==> config.mk <==
export PLATFORM = asap7
export DESIGN_NAME = uart_rx
export DESIGN_NICKNAME = d
export VERILOG_FILES = /design/src/rtl/uart_pkg.sv /design/src/rtl/uart_rx_shift_in_register.sv /design/src/rtl/uart_rx.sv
export SDC_FILE = /design/constraint.sdc
export NUM_CORES = 1
export LEC_CHECK = 0
export ABC_AREA = 1
export ABC_CLOCK_PERIOD_IN_PS = 325
export CAP_MARGIN = 20
export CORE_UTILIZATION = 55
export CORNER = BC
export CTS_CLUSTER_DIAMETER = 40
export DETAILED_ROUTE_END_ITERATION = 6
export DONT_BUFFER_PORTS = 1
export PLACE_DENSITY = 0.73
export SKIP_LAST_GASP = 1
export SYNTH_ARGS = -nofsm -noshare
export SYNTH_HDL_FRONTEND = slang
export SYNTH_SLANG_ARGS = --single-unit
==> constraint.sdc <==
# times in ps, capacitances in fF
create_clock -name clk -period 325 [get_ports clk]
set_input_delay 65 -clock clk [delete_from_list [all_inputs] [get_ports clk]]
set_output_delay 65 -clock clk [all_outputs]
set_load 3 [all_outputs]
==> src/rtl/uart_pkg.sv <==
// Shared UART types: parity selection and receiver state encoding.
package uart_pkg;

  typedef enum logic [1:0] {
    PARITY_NONE = 2'd0,
    PARITY_EVEN = 2'd1,
    PARITY_ODD  = 2'd2
  } parity_t;

  typedef enum logic [2:0] {
    RX_IDLE,
    RX_START,
    RX_DATA,
    RX_PARITY,
    RX_STOP,
    RX_BREAK_WAIT
  } rx_state_t;

endpackage

==> src/rtl/uart_rx_shift_in_register.sv <==
// Serial-in, parallel-out shift register; bits enter at the MSB end so an
// LSB-first stream ends up in natural bit order after Width shifts.
module shift_in_register #(
  parameter int Width = 8
) (
  input  logic             clk,
  input  logic             rst,
  input  logic             serial_in,
  input  logic             enable,
  output logic [Width-1:0] parallel_out
);

  // Shift one bit in from the top whenever enable is high.
  always_ff @(posedge clk or posedge rst) begin
    // NOTE: this register is reset because the received word is observable
    // through data_out; plain storage arrays would normally be left unreset.
    if (rst) begin
      parallel_out <= '0;
    end else if (enable) begin
      parallel_out <= {serial_in, parallel_out[Width-1:1]};
    end
  end

endmodule

==> src/rtl/uart_rx.sv <==
// UART receiver: synchronizes the RX line, finds the start edge, samples each
// bit mid-period and delivers the word with parity/framing flags as a pulse.
module uart_rx
  import uart_pkg::*;
#(
  parameter int ClockDivider = 8,
  parameter int DataBits     = 8,
  parameter int StopBits     = 1,
  parameter int Parity       = 0
) (
  input  logic                clk,
  input  logic                rst,
  input  logic                in_bit,
  output logic [DataBits-1:0] data_out,
  output logic                data_out_valid,
  output logic                parity_error,
  output logic                framing_error,
  output logic                busy
);

  if (ClockDivider < 4) begin : g_bad_divider
    $error("uart_rx: ClockDivider must be >= 4");
  end
  if (DataBits < 5 || DataBits > 9) begin : g_bad_data_bits
    $error("uart_rx: DataBits must be in [5,9]");
  end
  if (StopBits < 1 || StopBits > 2) begin : g_bad_stop_bits
    $error("uart_rx: StopBits must be 1 or 2");
  end
  if (Parity < 0 || Parity > 2) begin : g_bad_parity
    $error("uart_rx: Parity must be 0, 1 or 2");
  end

  localparam int      CntW       = $clog2(ClockDivider);
  localparam int      BitW       = 4;
  localparam parity_t ParityMode = parity_t'(Parity[1:0]);
  localparam logic [CntW-1:0] LastCnt = CntW'(ClockDivider - 1);
  localparam logic [CntW-1:0] HalfCnt = CntW'(ClockDivider / 2 - 1);

  rx_state_t         state, state_next;
  logic              rx_meta, rx_s, rx_prev;
  logic [CntW-1:0]   cnt;
  logic [BitW-1:0]   bit_cnt;
  logic [DataBits-1:0] sr_data;
  logic              perr, ferr;
  logic              fall, tick, half_tick;
  logic              frame_start, cnt_clr, bit_clr, bit_inc;
  logic              shift_en, parity_smp, stop_smp, done;

  // Two-flop synchronizer plus the previous-sample register for edge detection.
  always_ff @(posedge clk or posedge rst) begin
    // NOTE: sequential state uses non-blocking assignments so every flop
    // samples pre-edge values; blocking here would collapse the sync chain.
    if (rst) begin
      rx_meta <= 1'b1;
      rx_s    <= 1'b1;
      rx_prev <= 1'b1;
    end else begin
      rx_meta <= in_bit;
      rx_s    <= rx_meta;
      rx_prev <= rx_s;
    end
  end

  assign fall      = rx_prev & ~rx_s;
  assign tick      = (cnt == LastCnt);
  assign half_tick = (cnt == HalfCnt);

  // State register.
  always_ff @(posedge clk or posedge rst) begin
    if (rst) state <= RX_IDLE;
    else     state <= state_next;
  end

  // Next-state and per-cycle control strobes.
  always_comb begin
    // NOTE: every output gets a default first so no path leaves one
    // unassigned, which would otherwise infer a latch.
    state_next  = state;
    frame_start = 1'b0;
    cnt_clr     = 1'b0;
    bit_clr     = 1'b0;
    bit_inc     = 1'b0;
    shift_en    = 1'b0;
    parity_smp  = 1'b0;
    stop_smp    = 1'b0;
    done        = 1'b0;
    case (state)
      RX_IDLE: begin
        if (fall) begin
          frame_start = 1'b1;
          cnt_clr     = 1'b1;
          state_next  = RX_START;
        end
      end
      RX_START: begin
        if (half_tick) begin
          if (rx_s) begin
            state_next = RX_IDLE;
          end else begin
            cnt_clr    = 1'b1;
            bit_clr    = 1'b1;
            state_next = RX_DATA;
          end
        end
      end
      RX_DATA: begin
        if (tick) begin
          shift_en = 1'b1;
          if (bit_cnt == BitW'(DataBits - 1)) begin
            bit_clr    = 1'b1;
            state_next = (ParityMode != PARITY_NONE) ? RX_PARITY : RX_STOP;
          end else begin
            bit_inc = 1'b1;
          end
        end
      end
      RX_PARITY: begin
        if (tick) begin
          parity_smp = 1'b1;
          state_next = RX_STOP;
        end
      end
      RX_STOP: begin
        if (tick) begin
          stop_smp = 1'b1;
          if (bit_cnt == BitW'(StopBits - 1)) begin
            done = 1'b1;
            // A low line here is a break or stuck line: wait for it to rise
            // so the low level is not mistaken for a new start bit.
            state_next = rx_s ? RX_IDLE : RX_BREAK_WAIT;
          end else begin
            bit_inc = 1'b1;
          end
        end
      end
      RX_BREAK_WAIT: begin
        if (rx_s) state_next = RX_IDLE;
      end
      default: state_next = RX_IDLE;
    endcase
  end

  // Bit-period counter and bit index within the current field.
  always_ff @(posedge clk or posedge rst) begin
    if (rst) begin
      cnt     <= '0;
      bit_cnt <= '0;
    end else begin
      if (cnt_clr || state == RX_IDLE || state == RX_BREAK_WAIT) cnt <= '0;
      else if (tick)                                            cnt <= '0;
      else                                                      cnt <= cnt + 1'b1;
      if (bit_clr)      bit_cnt <= '0;
      else if (bit_inc) bit_cnt <= bit_cnt + 1'b1;
    end
  end

  shift_in_register #(.Width(DataBits)) u_shift (
    .clk          (clk),
    .rst          (rst),
    .serial_in    (rx_s),
    .enable       (shift_en),
    .parallel_out (sr_data)
  );

  // Per-frame error accumulation, cleared at each detected start edge.
  always_ff @(posedge clk or posedge rst) begin
    if (rst) begin
      perr <= 1'b0;
      ferr <= 1'b0;
    end else if (frame_start) begin
      perr <= 1'b0;
      ferr <= 1'b0;
    end else begin
      if (parity_smp) begin
        if (ParityMode == PARITY_ODD) perr <= (rx_s != ~^sr_data);
        else                          perr <= (rx_s != ^sr_data);
      end
      if (stop_smp && !rx_s) ferr <= 1'b1;
    end
  end

  // Output register: word and flags update together with the valid pulse.
  always_ff @(posedge clk or posedge rst) begin
    if (rst) begin
      data_out       <= '0;
      data_out_valid <= 1'b0;
      parity_error   <= 1'b0;
      framing_error  <= 1'b0;
    end else begin
      data_out_valid <= done;
      if (done) begin
        data_out      <= sr_data;
        parity_error  <= perr;
        framing_error <= ferr | ~rx_s;
      end
    end
  end

  assign busy = (state != RX_IDLE);

endmodule
==> asap7_excerpts/config.mk <==
# Excerpt of asap7/config.mk
# The design's config.mk overrides what is set with ?=.
export DONT_USE_CELLS          = *x1p*_ASAP7* *xp*_ASAP7*
export DONT_USE_CELLS          += SDF* ICG*
export IO_PLACER_H             ?= M4
export IO_PLACER_V             ?= M5
export PLACE_DENSITY ?= 0.60
export MIN_ROUTING_LAYER       ?= M2
export MIN_CLK_ROUTING_LAYER   ?= M4
export MAX_ROUTING_LAYER       ?= M7
==> asap7_excerpts/tech.lef <==
# Excerpt of asap7/lef/asap7_tech_1x_201209.lef
LAYER M2
  TYPE ROUTING ;
  DIRECTION HORIZONTAL ;
  WIDTH 0.018 ;
  PITCH 0.045 0.036 ;
END M2
LAYER M3
  TYPE ROUTING ;
  DIRECTION VERTICAL ;
  PITCH 0.036 ;
  WIDTH 0.018 ;
END M3
LAYER M4
  TYPE ROUTING ;
  DIRECTION HORIZONTAL ;
  PITCH 0.048 ;
  WIDTH 0.024 ;
END M4
LAYER M5
  TYPE ROUTING ;
  DIRECTION VERTICAL ;
  PITCH 0.048 ;
  WIDTH 0.024 ;
END M5
LAYER M6
  TYPE ROUTING ;
  DIRECTION HORIZONTAL ;
  PITCH 0.064 ;
  WIDTH 0.032 ;
END M6
LAYER M7
  TYPE ROUTING ;
  DIRECTION VERTICAL ;
  PITCH 0.064 ;
  WIDTH 0.032 ;
  TYPE ROUTING ;
  DIRECTION VERTICAL ;
END M7
# Excerpt of asap7/lef/asap7sc7p5t_28_R_1x_220121a.lef
SITE asap7sc7p5t
  CLASS CORE ;
  SIZE 0.054 BY 0.270 ;
END asap7sc7p5t
==> asap7_excerpts/setRC.tcl <==
# Excerpt of asap7/setRC.tcl
# Resistance in kohm and capacitance in fF, per um of wire. Final timing uses extracted values instead.
set_layer_rc -layer M2 -resistance 4.62311E-02 -capacitance 1.84542E-01
set_layer_rc -layer M3 -resistance 3.63251E-02 -capacitance 1.53955E-01
set_layer_rc -layer M4 -resistance 2.03083E-02 -capacitance 1.89434E-01
set_layer_rc -layer M5 -resistance 1.93005E-02 -capacitance 1.71593E-01
set_layer_rc -layer M6 -resistance 1.18619E-02 -capacitance 1.76146E-01
set_layer_rc -layer M7 -resistance 1.25311E-02 -capacitance 1.47030E-01
set_wire_rc -signal -resistance 3.23151E-02 -capacitance 1.73323E-01
set_wire_rc -clock -resistance 5.13971E-02 -capacitance 1.44549E-01
==> asap7_excerpts/cells.lib <==
/* Excerpt of the cell library that the flow read, with its values unchanged. It holds, for a
   selection of cell families, the type with the most total area after synthesis (run 1). It also
   covers part of the worst setup path after synthesis (run 1). Some of that path's arcs have their
   delay table, with only the index points near the path's slews and loads. Further tables are
   examples, with their first few index points only. Units and nominal conditions, the same in each
   file, are given once. Other cells, attributes and tables are omitted. */
/* asap7/lib/NLDM/asap7sc7p5t_INVBUF_RVT_FF_nldm_220122.lib.gz */
library (asap7sc7p5t_INVBUF_RVT_FF_nldm_211120) {
  delay_model : table_lookup;
  capacitive_load_unit (1,ff);
  leakage_power_unit : "1pW";
  time_unit : "1ps";
  voltage_unit : "1V";
  input_threshold_pct_fall : 50;
  input_threshold_pct_rise : 50;
  nom_temperature : 0;
  nom_voltage : 0.77;
  output_threshold_pct_fall : 50;
  output_threshold_pct_rise : 50;
  slew_lower_threshold_pct_fall : 10;
  slew_lower_threshold_pct_rise : 10;
  slew_upper_threshold_pct_fall : 90;
  slew_upper_threshold_pct_rise : 90;
  operating_conditions (PVT_0P77V_0C) {
    process : 1;
    temperature : 0;
    voltage : 0.77;
  }
  lu_table_template (delay_template_7x7_x1) {
    variable_1 : input_net_transition;
    variable_2 : total_output_net_capacitance;
  }
  cell (INVx1_ASAP7_75t_R) {
    area : 0.04374;
    leakage_power () {
      value : 32.6162;
    }
    pin (Y) {
      direction : output;
      function : "!A";
      max_capacitance : 46.08;
    }
    pin (A) {
      direction : input;
      capacitance : 0.683716;
    }
  }
  cell (INVx4_ASAP7_75t_R) {
    area : 0.08748;
    pin (Y) {
      direction : output;
      function : "!A";
      max_capacitance : 184.32;
      timing () {
        related_pin : "A";
        timing_sense : negative_unate;
        timing_type : combinational;
        cell_rise (delay_template_7x7_x1) {
          index_1 ("40, 80");
          index_2 ("2.88, 5.76");
          values ( \
            "11.0882, 15.041", \
            "14.8616, 20.26" \
          );
        }
      }
    }
    pin (A) {
      direction : input;
      capacitance : 2.5933;
    }
  }
}
/* asap7/lib/NLDM/asap7sc7p5t_OA_RVT_FF_nldm_211120.lib.gz */
library (asap7sc7p5t_OA_RVT_FF_nldm_211120) {
  cell (OAI21x1_ASAP7_75t_R) {
    area : 0.11664;
    leakage_power () {
      value : 91.5746;
    }
    pin (Y) {
      direction : output;
      function : "(!A1 * !A2) + (!B)";
      max_capacitance : 46.08;
    }
    pin (A1) {
      direction : input;
      capacitance : 1.23921;
    }
    pin (A2) {
      direction : input;
      capacitance : 1.07892;
    }
    pin (B) {
      direction : input;
      capacitance : 1.37889;
    }
  }
}
/* asap7/lib/NLDM/asap7sc7p5t_SIMPLE_RVT_FF_nldm_211120.lib.gz */
library (asap7sc7p5t_SIMPLE_RVT_FF_nldm_250407) {
  lu_table_template (delay_template_7x7) {
    variable_1 : input_net_transition;
    variable_2 : total_output_net_capacitance;
  }
  cell (NAND2x1_ASAP7_75t_R) {
    area : 0.08748;
    cell_leakage_power : 73.0228;
    leakage_power () {
      value : 73.0228;
    }
    pin (Y) {
      direction : output;
      function : "(!A) + (!B)";
      max_capacitance : 46.08;
    }
    pin (A) {
      direction : input;
      capacitance : 1.07898;
    }
    pin (B) {
      direction : input;
      capacitance : 1.08055;
    }
  }
  cell (NAND2x2_ASAP7_75t_R) {
    area : 0.1458;
    pin (Y) {
      direction : output;
      function : "(!A) + (!B)";
      max_capacitance : 92.16;
      timing () {
        related_pin : "B";
        timing_sense : negative_unate;
        timing_type : combinational;
        cell_rise (delay_template_7x7) {
          index_1 ("5, 10, 20");
          index_2 ("5.76, 11.52");
          values ( \
            "12.4331, 20.1678", \
            "14.0515, 21.8378", \
            "17.418, 25.23" \
          );
        }
      }
    }
    pin (A) {
      direction : input;
      capacitance : 2.09909;
    }
    pin (B) {
      direction : input;
      capacitance : 2.22176;
    }
  }
  cell (NOR2x1_ASAP7_75t_R) {
    area : 0.08748;
    cell_leakage_power : 45.8729;
    leakage_power () {
      value : 45.8729;
    }
    pin (Y) {
      direction : output;
      function : "(!A * !B)";
      max_capacitance : 46.08;
    }
    pin (A) {
      direction : input;
      capacitance : 1.08944;
    }
    pin (B) {
      direction : input;
      capacitance : 1.10419;
    }
  }
  cell (NOR2x2_ASAP7_75t_R) {
    area : 0.1458;
    pin (Y) {
      direction : output;
      function : "(!A * !B)";
      max_capacitance : 92.16;
      timing () {
        related_pin : "B";
        timing_sense : negative_unate;
        timing_type : combinational;
        cell_rise (delay_template_7x7) {
          index_1 ("10, 20, 40");
          index_2 ("2.88, 5.76, 11.52");
          values ( \
            "9.57951, 13.4041, 20.9057", \
            "12.0381, 16.54, 24.08", \
            "15.2468, 21.14, 30.3126" \
          );
        }
      }
    }
    pin (A) {
      direction : input;
      capacitance : 2.10831;
    }
    pin (B) {
      direction : input;
      capacitance : 2.22658;
    }
  }
}
/* asap7/lib/NLDM/asap7sc7p5t_SEQ_RVT_FF_nldm_220123.lib */
library (asap7sc7p5t_SEQ_RVT_FF_nldm_220123) {
  lu_table_template (delay_template_7x7) {
    variable_1 : input_net_transition;
    variable_2 : total_output_net_capacitance;
  }
  power_lut_template (passive_power_template_7x1) {
    variable_1 : input_transition_time;
  }
  cell (DFFASRHQNx1_ASAP7_75t_R) {
    area : 0.37908;
    leakage_power () {
      value : 190.671;
    }
    pin (QN) {
      direction : output;
      function : "IQN";
      max_capacitance : 46.08;
      timing () {
        related_pin : "CLK";
        timing_sense : non_unate;
        timing_type : rising_edge;
        cell_fall (delay_template_7x7) {
          index_1 ("5, 10, 20");
          index_2 ("2.88, 5.76, 11.52");
          values ( \
            "46.7566, 56.3899, 71.9257", \
            "48.2945, 57.9249, 73.4601", \
            "51.0991, 60.73, 76.2625" \
          );
        }
      }
    }
    pin (CLK) {
      direction : input;
      capacitance : 0.503152;
      internal_power () {
        when : "(!D * !RESETN * !SETN * !QN)";
        rise_power (passive_power_template_7x1) {
          index_1 ("5, 10");
          values ( \
            "0.3345, 0.32966" \
          );
        }
      }
    }
    pin (D) {
      direction : input;
      capacitance : 0.623429;
    }
    pin (RESETN) {
      direction : input;
      capacitance : 0.802909;
    }
    pin (SETN) {
      direction : input;
      capacitance : 1.16446;
    }
    ff (IQN,IQNN) {
      clear : "!SETN";
      clocked_on : "CLK";
      next_state : "!D";
      preset : "!RESETN";
    }
  }
}
The excerpt's cells in the synthesized netlist (run 1)
- cells by type (cell type ; number ; area (µm²)):
    DFFASRHQNx1 ; 34 ; 12.889
    NOR2x1 ; 22 ; 1.925
    NAND2x1 ; 20 ; 1.750
    OAI21x1 ; 13 ; 1.516
    INVx1 ; 34 ; 1.487
    NAND2x2 ; 5 ; 0.729
    NOR2x2 ; 4 ; 0.583
    INVx4 ; 2 ; 0.175
    types not in the excerpt (20) ; 70 ; 7.640
    all cells ; 204 ; 28.693

Slew, load and delay along the worst setup path after synthesis (run 1)
Ideal clock, no wire load.
- path kind: reg-to-reg
- clock arrival at the launching flip-flop: 0.0 ps
- arcs (cell type ; arc ; transitions ; input transition (ps) ; fanout ; load capacitance (fF) ; cell delay (ps)):
    DFFASRHQNx1 ; CLK -> QN ; rise -> fall ; 0.0 ; 5 ; 5.79 ; 54.9
    INVx4 ; A -> Y ; fall -> rise ; 40.6 ; 5 ; 5.38 ; 14.6
    NOR2x2 ; B -> Y ; rise -> fall ; 17.8 ; 2 ; 2.86 ; 11.0
    NAND2x2 ; B -> Y ; fall -> rise ; 19.4 ; 4 ; 6.23 ; 17.9
    INVx4 ; A -> Y ; rise -> fall ; 29.2 ; 2 ; 3.56 ; 8.7
    NAND2x2 ; B -> Y ; fall -> rise ; 10.7 ; 9 ; 10.48 ; 20.7
    NOR2x2 ; B -> Y ; rise -> fall ; 37.2 ; 1 ; 2.22 ; 12.7
    NOR2x2 ; B -> Y ; fall -> rise ; 16.7 ; 5 ; 6.24 ; 16.1
    OAI21x1 ; B -> Y ; rise -> fall ; 23.3 ; 1 ; 1.24 ; 11.6
    AOI21x1 ; B -> Y ; fall -> rise ; 14.0 ; 1 ; 0.62 ; 9.7
- arrival: 177.9 ps
- required time: 309.9 ps
- path slack: 132.0 ps

==> impl_results.md, run 1 <==
* Outcome: finished, final reports clean
* DRT iter0 DRCs at 25
* Leakage at 15.1 nW
* Worst r2r src: state[2]
* Sequential share of the synthesized area at 44.9%
* Final Hold Fails at 0
* GRT Total Usage at 6.36%
* Final Max Tran Viols at 0
* Proportion of power drawn by combinational gates at 40.3%
* Power per Cell Area at 13,100 nW/um^2
* Tmin final at 248 ps
* Mean Syn Cell Area at 0.141 sq um
* CTS Buf Count at 5
* Layout Nets at 243
* Die Span Y at 9.22 um
* Cells after Synth at 204
* Vias in the first global route at 1,536
* DRT Pass-1 Iters at 3
* WL per Instance at 1.39 um
* Worst hold path class: primary input to register
* Die width at 9.22 um
* # rows at 26
* Setup TNS at 0 ps
* PortBufs at 0
* Maximum buffer depth of the clock tree at 2
* #FFs+latches synth at 34
* P&R area growth vs syn at 11.7%
* Post-DRT Antenna Nets at 0
* M2 usage at 15.2%
* Placed Instance Area at 31.2 sq um
* Hold endpoint: rx_meta
* Startpoint types: register
* GRT M3 Usage at 11.9%
* Final HPWL DP at 309 um
* CTS tree: done
* Cell Area, Synth at 28.7 sq um
* # diodes at 0
* Max Clk Rate at 4.04 GHz
* Drt via density at 5.75
* Root buffer cell: BUFx2
* WP data arrival at 271 ps
* RD Place Congestion at 0.532
* # DRC at 0
* Starting Density at 56.9%
* Die Footprint at 85.0 sq um
* DR vias at 1,679
* Final period utilization at 76.2%
* Worst setup path class: register to register
* Post-cts sizing count at 0
* CP max stage delay at 63 ps
* Worst slew pin tran at 134 ps
* Crit path max fanout at 20
* Flop pwr share at 32.4%
* Psw at 0.185 mW
* Largest net degree at the start of global routing at 21
* Crit-path cells: INVx4 > AND3x1 > NAND2x2 > INVx2 > NAND2x1 > AO21x1 > OAI21x1
* Clock share of power at 27.2%
* Maximum vdd drop at 3250 uV
* RSZ-0062 raised after global routing: false
* M3 wire len at 197 um
* CTS clk-pin slew, worst paths at 23 ps
* Max-Cap Viols at 0
* CP delay by family, top: simple AND/OR/NAND/NOR gates
* Pint at 0.233 mW
* Final instance area at 32.0 sq um
* Post-CTS Hold Fix Bufs at 0
* Grt total ovfl at 0
* Commonest cells after routing, fill and taps aside: INVx1 (34), DFFASRHQNx1 (34), TIEHIx1 (34), NOR2x1 (22), NAND2x1 (20)
* CP max stage cell: DFFASRHQNx1
* Post-CTS Setup Inserts at 0
* Hold Crit Start: in_bit
* Worst Hold Depth at 0
* Grt M4 use at 2.47%
* Io pins at 15
* First-pass GRT wire length at 695 um
* CP Buf/Inv Count at 2
* WHS at 13.0 ps
* Clock insertion delay at the later pin of the skew report at 38 ps
* CTS sink cnt at 34
* Core footprint at 50.4 sq um
* Worst setup EP type: register
* Final setup vio count at 0
* Post-Route WL at 405 um
* Setup skew after layout at 3.79 ps
* Cell variety after synth at 28
* M2 WL at 168 um
* CP Data Required Time at 349 ps
* Share of cells above drive strength 1 at 17.9%
* Worst-case reg-to-reg path depth at 7
* DR WL M4 at 30 um
* R2R Setup Slk at 77 ps
* Reg2Reg Capture Point: framing_error
* GRT busiest layer: M2
* Relative slew slack at 58.1%
* H-tree levels at 2
* Synth warn at 1
* Sw Share at 44.3%
## registers in the layout, summed over array words and instances (netlist names), 3 cells and up
register,flops
state,3
data_out,8
u_shift.parallel_out,8
cnt,3
bit_cnt,4
## Yosys cell counts
master,number,share of area [%]
TIEHIx1,1,0.15
BUFx3,1,0.30
NAND2x1,20,6.1
NOR2x1,22,6.7
OA21x2,4,1.4
NAND3x1,7,3.9
AOI21x1,4,1.6
AND3x1,6,1.8
AO21x1,16,4.9
XOR2x2,8,4.5
AOI22x1,2,1.0
NOR2x2,4,2.0
NOR3x1,1,0.56
AND2x2,5,1.5
INVx1,34,5.2
INVx3,1,0.25
XNOR2x2,1,0.56
OAI22x1,1,0.51
INVx4,2,0.61
BUFx6f,2,1.0
DFFASRHQNx1,34,45
AND4x1,1,0.36
OAI21x1,13,5.3
INVx2,5,1.0
NAND2x2,5,2.5
OR5x1,1,0.41
BUFx2,2,0.51
OR3x1,1,0.30
## worst max path at each step
stage | startpoint | to | slack, ps | depth (start not counted)
after floorplan | state[2] | bit_cnt[1] | 132 | 9
after global placement | state[2] | framing_error | 89 | 7
after detailed placement | state[2] | framing_error | 86 | 7
after CTS | state[2] | framing_error | 81 | 7
after global routing | state[2] | framing_error | 73 | 7
final | state[2] | framing_error | 77 | 7
## worst reg2reg max path, delay by kind of cell, from the launching register on
kind	cells	stage delay (ps)
compound gates	2	41
buf+inv	2	24
simple gates	3	106
flops	1	63
## cells by family (layout without fill, tap and decap cells)
family	after synthesis	in the layout	synth area share (%)
AND/OR/NAND/NOR	73	73	26.3
buffers and inverters	47	50	8.89
AO/OA/AOI/OAI	40	40	14.7
flip-flops	34	34	44.9
XOR/XNOR	9	9	5.03
other	1	34	0.152
## stage by stage
step	util, %	total power [mW]	cells	setup WS [ps]
after CTS	63.6	0.420	292	81.2
final	63.6	0.419	292	77.5
after floorplan	-	0.298	237	132
after global routing	63.6	0.432	292	72.6
after detailed placement	61.9	0.307	285	86.4
after global placement	61.9	0.307	285	88.8
## metal layers
metal / share of wire, % / vias up
M2: 41 / 942
M6: 0 / 0
M1: - / 663
M3: 49 / 63
M4: 7.4 / 11
M7: 0 / -
M5: 2.2 / 0
## power groups by stage
stage	registers, mW	clock network, mW	logic [mW]
2_1_floorplan	0.137	0	0.161
3_3_place_gp	0.139	0	0.168
3_5_place_dp	0.139	0	0.168
4_1_cts	0.136	0.115	0.169
5_1_grt	0.137	0.119	0.177
6_report	0.136	0.114	0.169
## layout make-up
cell class	count	area, sq um
clock buffer	7	0.831
inverter	42	2.03
multi-input combinational	122	13.2
sequential	34	12.9
timing repair buffer	1	0.0875
tie	34	1.49
fill	278	18.4
tap	52	1.52
Power figures use the tool's default switching activity.
==> run 2: changes to the inputs <==
--- a/config.mk
+++ b/config.mk
@@ -6,14 +6,14 @@
 export NUM_CORES = 1
 export LEC_CHECK = 0
 export ABC_AREA = 1
-export ABC_CLOCK_PERIOD_IN_PS = 325
+export ABC_CLOCK_PERIOD_IN_PS = 210
 export CAP_MARGIN = 20
 export CORE_UTILIZATION = 55
 export CORNER = BC
 export CTS_CLUSTER_DIAMETER = 40
 export DETAILED_ROUTE_END_ITERATION = 6
 export DONT_BUFFER_PORTS = 1
-export PLACE_DENSITY = 0.73
+export PLACE_DENSITY = 0.76
 export SKIP_LAST_GASP = 1
 export SYNTH_ARGS = -nofsm -noshare
 export SYNTH_HDL_FRONTEND = slang
==> constraint.sdc (replaced) <==
# times in ps, capacitances in fF
create_clock -name clk -period 210 [get_ports clk]
set_input_delay 42 -clock clk [delete_from_list [all_inputs] [get_ports clk]]
set_output_delay 42 -clock clk [all_outputs]
set_load 3 [all_outputs]
==> run 2 against run 1 <==
Compared with the run above: cell count increased by 3.8%; utilization increased by 2.0 points; design area increased by 3.1%; sequential power grew 45%; power increased by 59%; first-iteration DRC count fell by 36%; routed wire length up 2.5%; global-route usage up 0.20 points; die area unchanged; non-clock buffer count rose by 11; register-to-register slack lost 62 ps; sequential share of layout area down 1.2 points; largest cell class unchanged; largest power group unchanged.
==> impl_results.md, run 2 (synthesis results as in run 1) <==
* Hold Crit Start: in_bit
* CTS tree: done
* Root buffer cell: BUFx2
* Crit path max fanout at 4 (-80%)
* Drt via density at 5.71 (-0.70%)
* Io pins at 15 (unchanged)
* Tmin final at 200 ps
* CP max stage delay at 53 ps (-10 ps)
* DR WL M4 at 31 um (+3.3%)
* Final HPWL DP at 328 um (+6.2%)
* Worst Hold Depth at 2 (+2)
* CTS sink cnt at 34 (unchanged)
* Core footprint at 50.4 sq um (unchanged)
* Commonest cells after routing, fill and taps aside: INVx1 (34), DFFASRHQNx1 (34), TIEHIx1 (34), NOR2x1 (22), NAND2x1 (20)
* Power, Total at 0.667 mW (+59%)
* Maximum buffer depth of the clock tree at 2 (unchanged)
* # rows at 26 (unchanged)
* Reg2Reg Capture Point: bit_cnt[1]
* Power per Cell Area at 20,200 nW/um^2 (+54%)
* PortBufs at 0 (unchanged)
* P&R area growth vs syn at 15.2%
* Crit-path cells: BUFx3 > AND3x1 > INVx1
* Biggest regs: data_out (8), u_shift.parallel_out (8), bit_cnt (4)
* Worst setup EP type: primary output
* CP Buf/Inv Count at 2 (unchanged)
* DRT Pass-1 Iters at 3 (unchanged)
* Clock insertion delay at the later pin of the skew report at 37 ps (about the same)
* Worst hold path class: primary input to register
* Final Hold Fails at 0 (unchanged)
* Worst setup path class: register to primary output
* Top layer in use: M5
* Die width at 9.22 um (unchanged)
* Final setup vio count at 0 (unchanged)
* Hold endpoint: rx_meta
* Worst-case reg-to-reg path depth at 9 (+2)
* Max-Cap Viols at 0 (unchanged)
* RSZ-0062 raised after global routing: false
* CP max stage cell: DFFASRHQNx1
* CTS clk-pin slew, worst paths at 22 ps (about the same)
* Largest net degree at the start of global routing at 21 (unchanged)
* # diodes at 0 (unchanged)
* First-pass GRT wire length at 722 um (+3.9%)
* M3 wire len at 204 um (+3.6%)
* Share of cells above drive strength 1 at 21.9% (+4.0 points)
* H-tree levels at 2 (unchanged)
* Post-Route WL at 415 um (+2.5%)
* WL per Instance at 1.37 um (-1.3%)
* CP delay by family, top: flip-flops
* CTS Buf Count at 5 (unchanged)
* Post-CTS Setup Inserts at 0 (unchanged)
* R2R Setup Slk at 16 ps (-62 ps)
* Vias in the first global route at 1,611 (+4.9%)
* Setup TNS at 0 ps (unchanged)
* RD Place Congestion at 0.506 (-4.8%)
* M2 WL at 167 um (-0.60%)
* Relative slew slack at 63.3% (+5.2 points)
* Die Footprint at 85.0 sq um (unchanged)
* Final Max Tran Viols at 0 (unchanged)
* Grt total ovfl at 0 (unchanged)
* # DRC at 0 (unchanged)
* Post-DRT Antenna Nets at 0 (unchanged)
* Startpoint types: register
* Layout Nets at 254 (+4.5%)
* DR vias at 1,730 (+3.0%)
* Setup skew after layout at 2.88 ps (-0.912 ps)
* Worst r2r src: state[2]
* DRT iter0 DRCs at 16 (-36%)
* Leakage at 16.5 nW (+8.8%)
* Fill count at 295 (+6.1%)
* WP data arrival at 158 ps (-113 ps)
* Die Span Y at 9.22 um (unchanged)
* GRT Total Usage at 6.56% (+0.20 points)
* Max Clk Rate at 4.99 GHz
* WHS at 12.9 ps (-0.149 ps)
* Worst slew pin tran at 118 ps (-16.6 ps)
* Maximum vdd drop at 7250 uV (+120%)
* Starting Density at 56.9% (unchanged)
* Final period utilization at 95.3%
* CP Data Required Time at 168 ps (-181 ps)
* Outcome: finished, final reports clean
[run 2: changes by cell type in the layout (fill, tap and decap cells not counted), sizes merged]
cell,change
BUF,+11
[run 2: timing repair]
item | in CTS | in global routing
hold buffers | 2 | 0
setup endpoints to repair | 0 | 3
endpoints found under the hold margin | 1 | 0
gates resized for setup | 0 | 1
[run 2: worst max path at each step]
stage | start | depth (start not counted) | slack, ps | to
3_5_place_dp | state[2] | 9 | 10 | bit_cnt[3]
4_1_cts | state[2] | 9 | 8 | bit_cnt[3]
5_1_grt | state[2] | 3 | 5 | busy
6_report | state[2] | 3 | 10 | busy
2_1_floorplan | state[2] | 9 | 17 | bit_cnt[1]
3_3_place_gp | state[2] | 9 | 14 | bit_cnt[1]
[run 2: stage by stage]
stage               setup slack (ps)  cell area (sq um)  instances  utilization, %
floorplan                       17.0               30.1        237               -
global route                    4.77               33.1        303            65.6
global placement                13.6               32.1        294            63.6
CTS                             8.12               33.0        303            65.5
finish                          9.80               33.1        303            65.6
detailed placement              9.78               32.1        294            63.6
[run 2: where the power goes]
group / switching (mW) / internal [mW]
sequential: 0.0197 / 0.177
clock: 0.0793 / 0.0961
combinational: 0.192 / 0.103
[run 2: metal layers]
metal	up-vias	track usage (%)
M7	-	0
M6	0	0
M5	0	2.09
M4	13	2.33
M3	75	12.7
M2	957	15.0
M1	685	-
[run 2: cell type report]
| type | count | area, sq um | share of cell area [%] |
|---|---|---|---|
| Sequential cell | 34 | 12.9 | 39.0 |
| Clock buffer | 7 | 0.831 | 2.51 |
| Multi-Input combinational cell | 122 | 13.2 | 40.0 |
| Tie cell | 34 | 1.49 | 4.50 |
| Tap cell | 52 | 1.52 | 4.59 |
| Timing Repair Buffer | 12 | 1.08 | 3.26 |
| Inverter | 42 | 2.03 | 6.13 |
[run 2: worst register-to-register path: stages (launching register included)]
cell,delay (ps)
DFFASRHQNx1,53
INVx4,13
AND3x2,33
BUFx3,21
NAND2x2,11
INVx1,10
OAI21x1,10
NOR2x1,14
INVx1,9
AOI21x1,9
==> run 3: changes to the inputs <==
--- a/config.mk
+++ b/config.mk
@@ -5,7 +5,7 @@
 export SDC_FILE = /design/constraint.sdc
 export NUM_CORES = 1
 export LEC_CHECK = 0
-export ABC_AREA = 1
+export ABC_AREA = 0
 export ABC_CLOCK_PERIOD_IN_PS = 210
 export CAP_MARGIN = 20
 export CORE_UTILIZATION = 55
==> run 3 against run 2 <==
Compared with the run above: die area shrank 6.6%; cell count shrank 13%; non-clock buffer count shrank 1; critical endpoint unchanged; maximum frequency grew 0.93%; routed wire length shrank 0.72%; critical path type unchanged; clock power is essentially flat; area after synthesis shrank 8.4%; largest power group unchanged; first-iteration DRC count grew 94%; combinational power grew 13%; hold slack lost 0.57 ps; clock skew grew 0.66 ps; design area shrank 8.7%.
==> impl_results.md, run 3 <==
* # rows at 25 (-3.8%)
* Starting Density at 56.8% (-0.12 points)
* WL per Instance at 1.55 um (+14%)
* Leakage at 15.4 nW (-6.6%)
* # diodes at 0 (unchanged)
* DRT iter0 DRCs at 31 (+15)
* DRT Pass-1 Iters at 4 (+1)
* WP data arrival at 156 ps (-2 ps)
* Top FF cell, synth: DFFASRHQNx1
* # DRC at 0 (unchanged)
* Worst slew pin tran at 122 ps (+4.47 ps)
* Largest net degree at the start of global routing at 22 (+4.8%)
* Die width at 8.91 um (-3.4%)
* Max Clk Rate at 5.04 GHz (+0.93%)
* Root buffer cell: BUFx2
* CTS tree: done
* Maximum buffer depth of the clock tree at 2 (unchanged)
* Synth warn at 1 (unchanged)
* Top post-synthesis cells by count: DFFASRHQNx1 (34), INVx1 (23), NAND2x1 (16), OA21x2 (16), AND3x1 (13)
* Post-Route WL at 412 um (-0.72%)
* Final HPWL DP at 300 um (-8.6%)
* Vias in the first global route at 1,535 (-4.7%)
* Cells after Synth at 170 (-17%)
* Worst setup path start: state[2]
* Worst setup path class: register to primary output
* Grt total ovfl at 0 (unchanged)
* Biggest regs: data_out (8), u_shift.parallel_out (8), bit_cnt (4)
* Synth area leader: DFFASRHQNx1
* Maximum vdd drop at 6970 uV (-3.8%)
* Die Footprint at 79.4 sq um (-6.6%)
* P&R area growth vs syn at 14.8%
* Post-DRT Antenna Nets at 0 (unchanged)
* Final Max Tran Viols at 0 (unchanged)
* Tmin final at 198 ps (-1.85 ps)
* Setup skew after layout at 3.54 ps (+0.662 ps)
* RSZ-0062 raised after global routing: false
* Commonest cells after routing, fill and taps aside: DFFASRHQNx1 (34), TIEHIx1 (34), INVx1 (23), NAND2x1 (16), OA21x2 (16)
* DR vias at 1,623 (-6.2%)
* Drt via density at 6.12 (+7.3%)
* Power, Total at 0.800 mW (+20%)
* Mean Syn Cell Area at 0.155 sq um (+9.9%)
* Startpoint types: register
* Fill count at 226 (-23%)
* Post-cts sizing count at 0 (unchanged)
* GRT Total Usage at 6.93% (+0.37 points)
* Asr flop ratio synth at 100% (unchanged)
* Crit path max fanout at 9 (+5)
* CTS clk-pin slew, worst paths at 25 ps (+3 ps)
* Final setup vio count at 0 (unchanged)
* CTS Buf Count at 5 (unchanged)
* Die Span Y at 8.91 um (-3.4%)
* Outcome: finished, final reports clean
* Share of cells above drive strength 1 at 30.7% (+8.8 points)
* Hold Crit Start: in_bit
* Setup TNS at 0 ps (unchanged)
* PortBufs at 0 (unchanged)
* CP max stage delay at 70 ps (+17 ps)
* Cell Area, Synth at 26.3 sq um (-8.4%)
* Max-Cap Viols at 0 (unchanged)
* Core footprint at 46.3 sq um (-8.2%)
* Top-count cell post-synth: DFFASRHQNx1
* #FFs+latches synth at 34 (unchanged)
* Final Hold Fails at 0 (unchanged)
* Cell variety after synth at 31 (+11%)
* Crit-path cells: AND3x1 > INVx1
* H-tree levels at 2 (unchanged)
* WHS at 12.3 ps (-0.572 ps)
* Power per Cell Area at 26,500 nW/um^2 (+32%)
* Layout Nets at 217 (-15%)
* Worst hold path class: primary input to register
* CP max stage cell: DFFASRHQNx1
* First-pass GRT wire length at 688 um (-4.7%)
* Final period utilization at 94.5% (-0.88 points)
* CP Data Required Time at 168 ps (about the same)
* Io pins at 15 (unchanged)
* CTS sink cnt at 34 (unchanged)
* Main area contributors after synthesis: DFFASRHQNx1 (49%), OA21x2 (6.2%), XNOR2x2 (6.1%)
* Sequential share of the synthesized area at 49.0% (+4.1 points)
* Worst setup EP type: primary output
* CP Buf/Inv Count at 1 (-1)
* Placed Instance Area at 29.0 sq um (-9.6%)
* Relative slew slack at 61.9% (-1.4 points)
* Worst r2r src: cnt[2]
* Clock insertion delay at the later pin of the skew report at 39 ps (about the same)
* CP delay by family, top: flip-flops
* Core Util, Final at 65.2% (-0.39 points)
* RD Place Congestion at 0.514 (+1.5%)
* Top-area cell type share of the netlist area at 49.0% (+4.1 points)
* Final instance area at 30.2 sq um (-8.7%)
[run 3: changes by cell type in the layout (fill, tap and decap cells not counted), moves of 5 or more]
cell     change
NOR2x1      -19
AO21x1      -15
OA21x2      +12
INVx1       -11
OAI21x1     -11
XNOR2x2      +9
AND3x1       +8
NAND3x1      -7
XOR2x2       -7
AOI21x1      +5
NAND2x2      -5
[run 3: final timing paths]
kind,depth (start not counted),slack [ps],to
min reg2reg,1,32,rx_s
min,2,12,rx_meta
min in group asynchronous,1,17,cnt[1]
max,2,12,busy
max in group asynchronous,2,133,perr
max reg2reg,5,12,data_out[3]
[run 3: layer usage]
layer  track usage, %  up-vias  wire (um)
M4               2.36       19         37
M6                  0        0          0
M3               14.9       95        222
M1                  -      606          -
M5               2.36        0         13
M7                  0        -          0
M2               14.1      903        139
[run 3: kinds of logic after synthesis]
logic type / count (synthesis) / synth area share, %
AND/OR/NAND/NOR: 56 / 20.8
AO/OA/AOI/OAI: 33 / 13.9
XOR/XNOR: 13 / 8.04
other: 1 / 0.166
buffers and inverters: 33 / 8.10
flip-flops: 34 / 49.0
[run 3: metrics by stage]
| stage | setup WS [ps] | cells |
|---|---|---|
| 3_5_place_dp | 18.7 | 253 |
| 6_report | 11.6 | 265 |
| 2_1_floorplan | 29.9 | 203 |
| 4_1_cts | 0.392 | 263 |
| 3_3_place_gp | 21.8 | 253 |
| 5_1_grt | 5.30 | 265 |
[run 3: worst reg2reg max path: stages (launching register included)]
cell and delay (ps):
DFFASRHQNx1 52, OR3x2 38, NOR2x2 21, AND4x2 31, BUFx6f 21, OA21x2 24
[run 3: cell type report]
type,instances,area [sq um],share of cell area [%]
Tap cell,50,1.46,4.83
Clock buffer,7,0.773,2.56
Multi-Input combinational cell,102,11.2,37.2
Inverter,26,1.20,3.96
Clock inverter,1,0.0875,0.290
Sequential cell,34,12.9,42.7
Timing Repair Buffer,11,1.05,3.48
Tie cell,34,1.49,4.93
[run 3: timing repair]
action / 4_1_cts / 5_1_grt
hold endpoints to repair: 1 / 0
hold buffers: 2 / 0
setup buffers: 0 / 2
setup endpoints to repair: 0 / 1
[run 3: report_power, final]
group	switching [mW]	internal [mW]
combinational	0.176	0.157
sequential	0.0446	0.248
clock	0.0867	0.0885
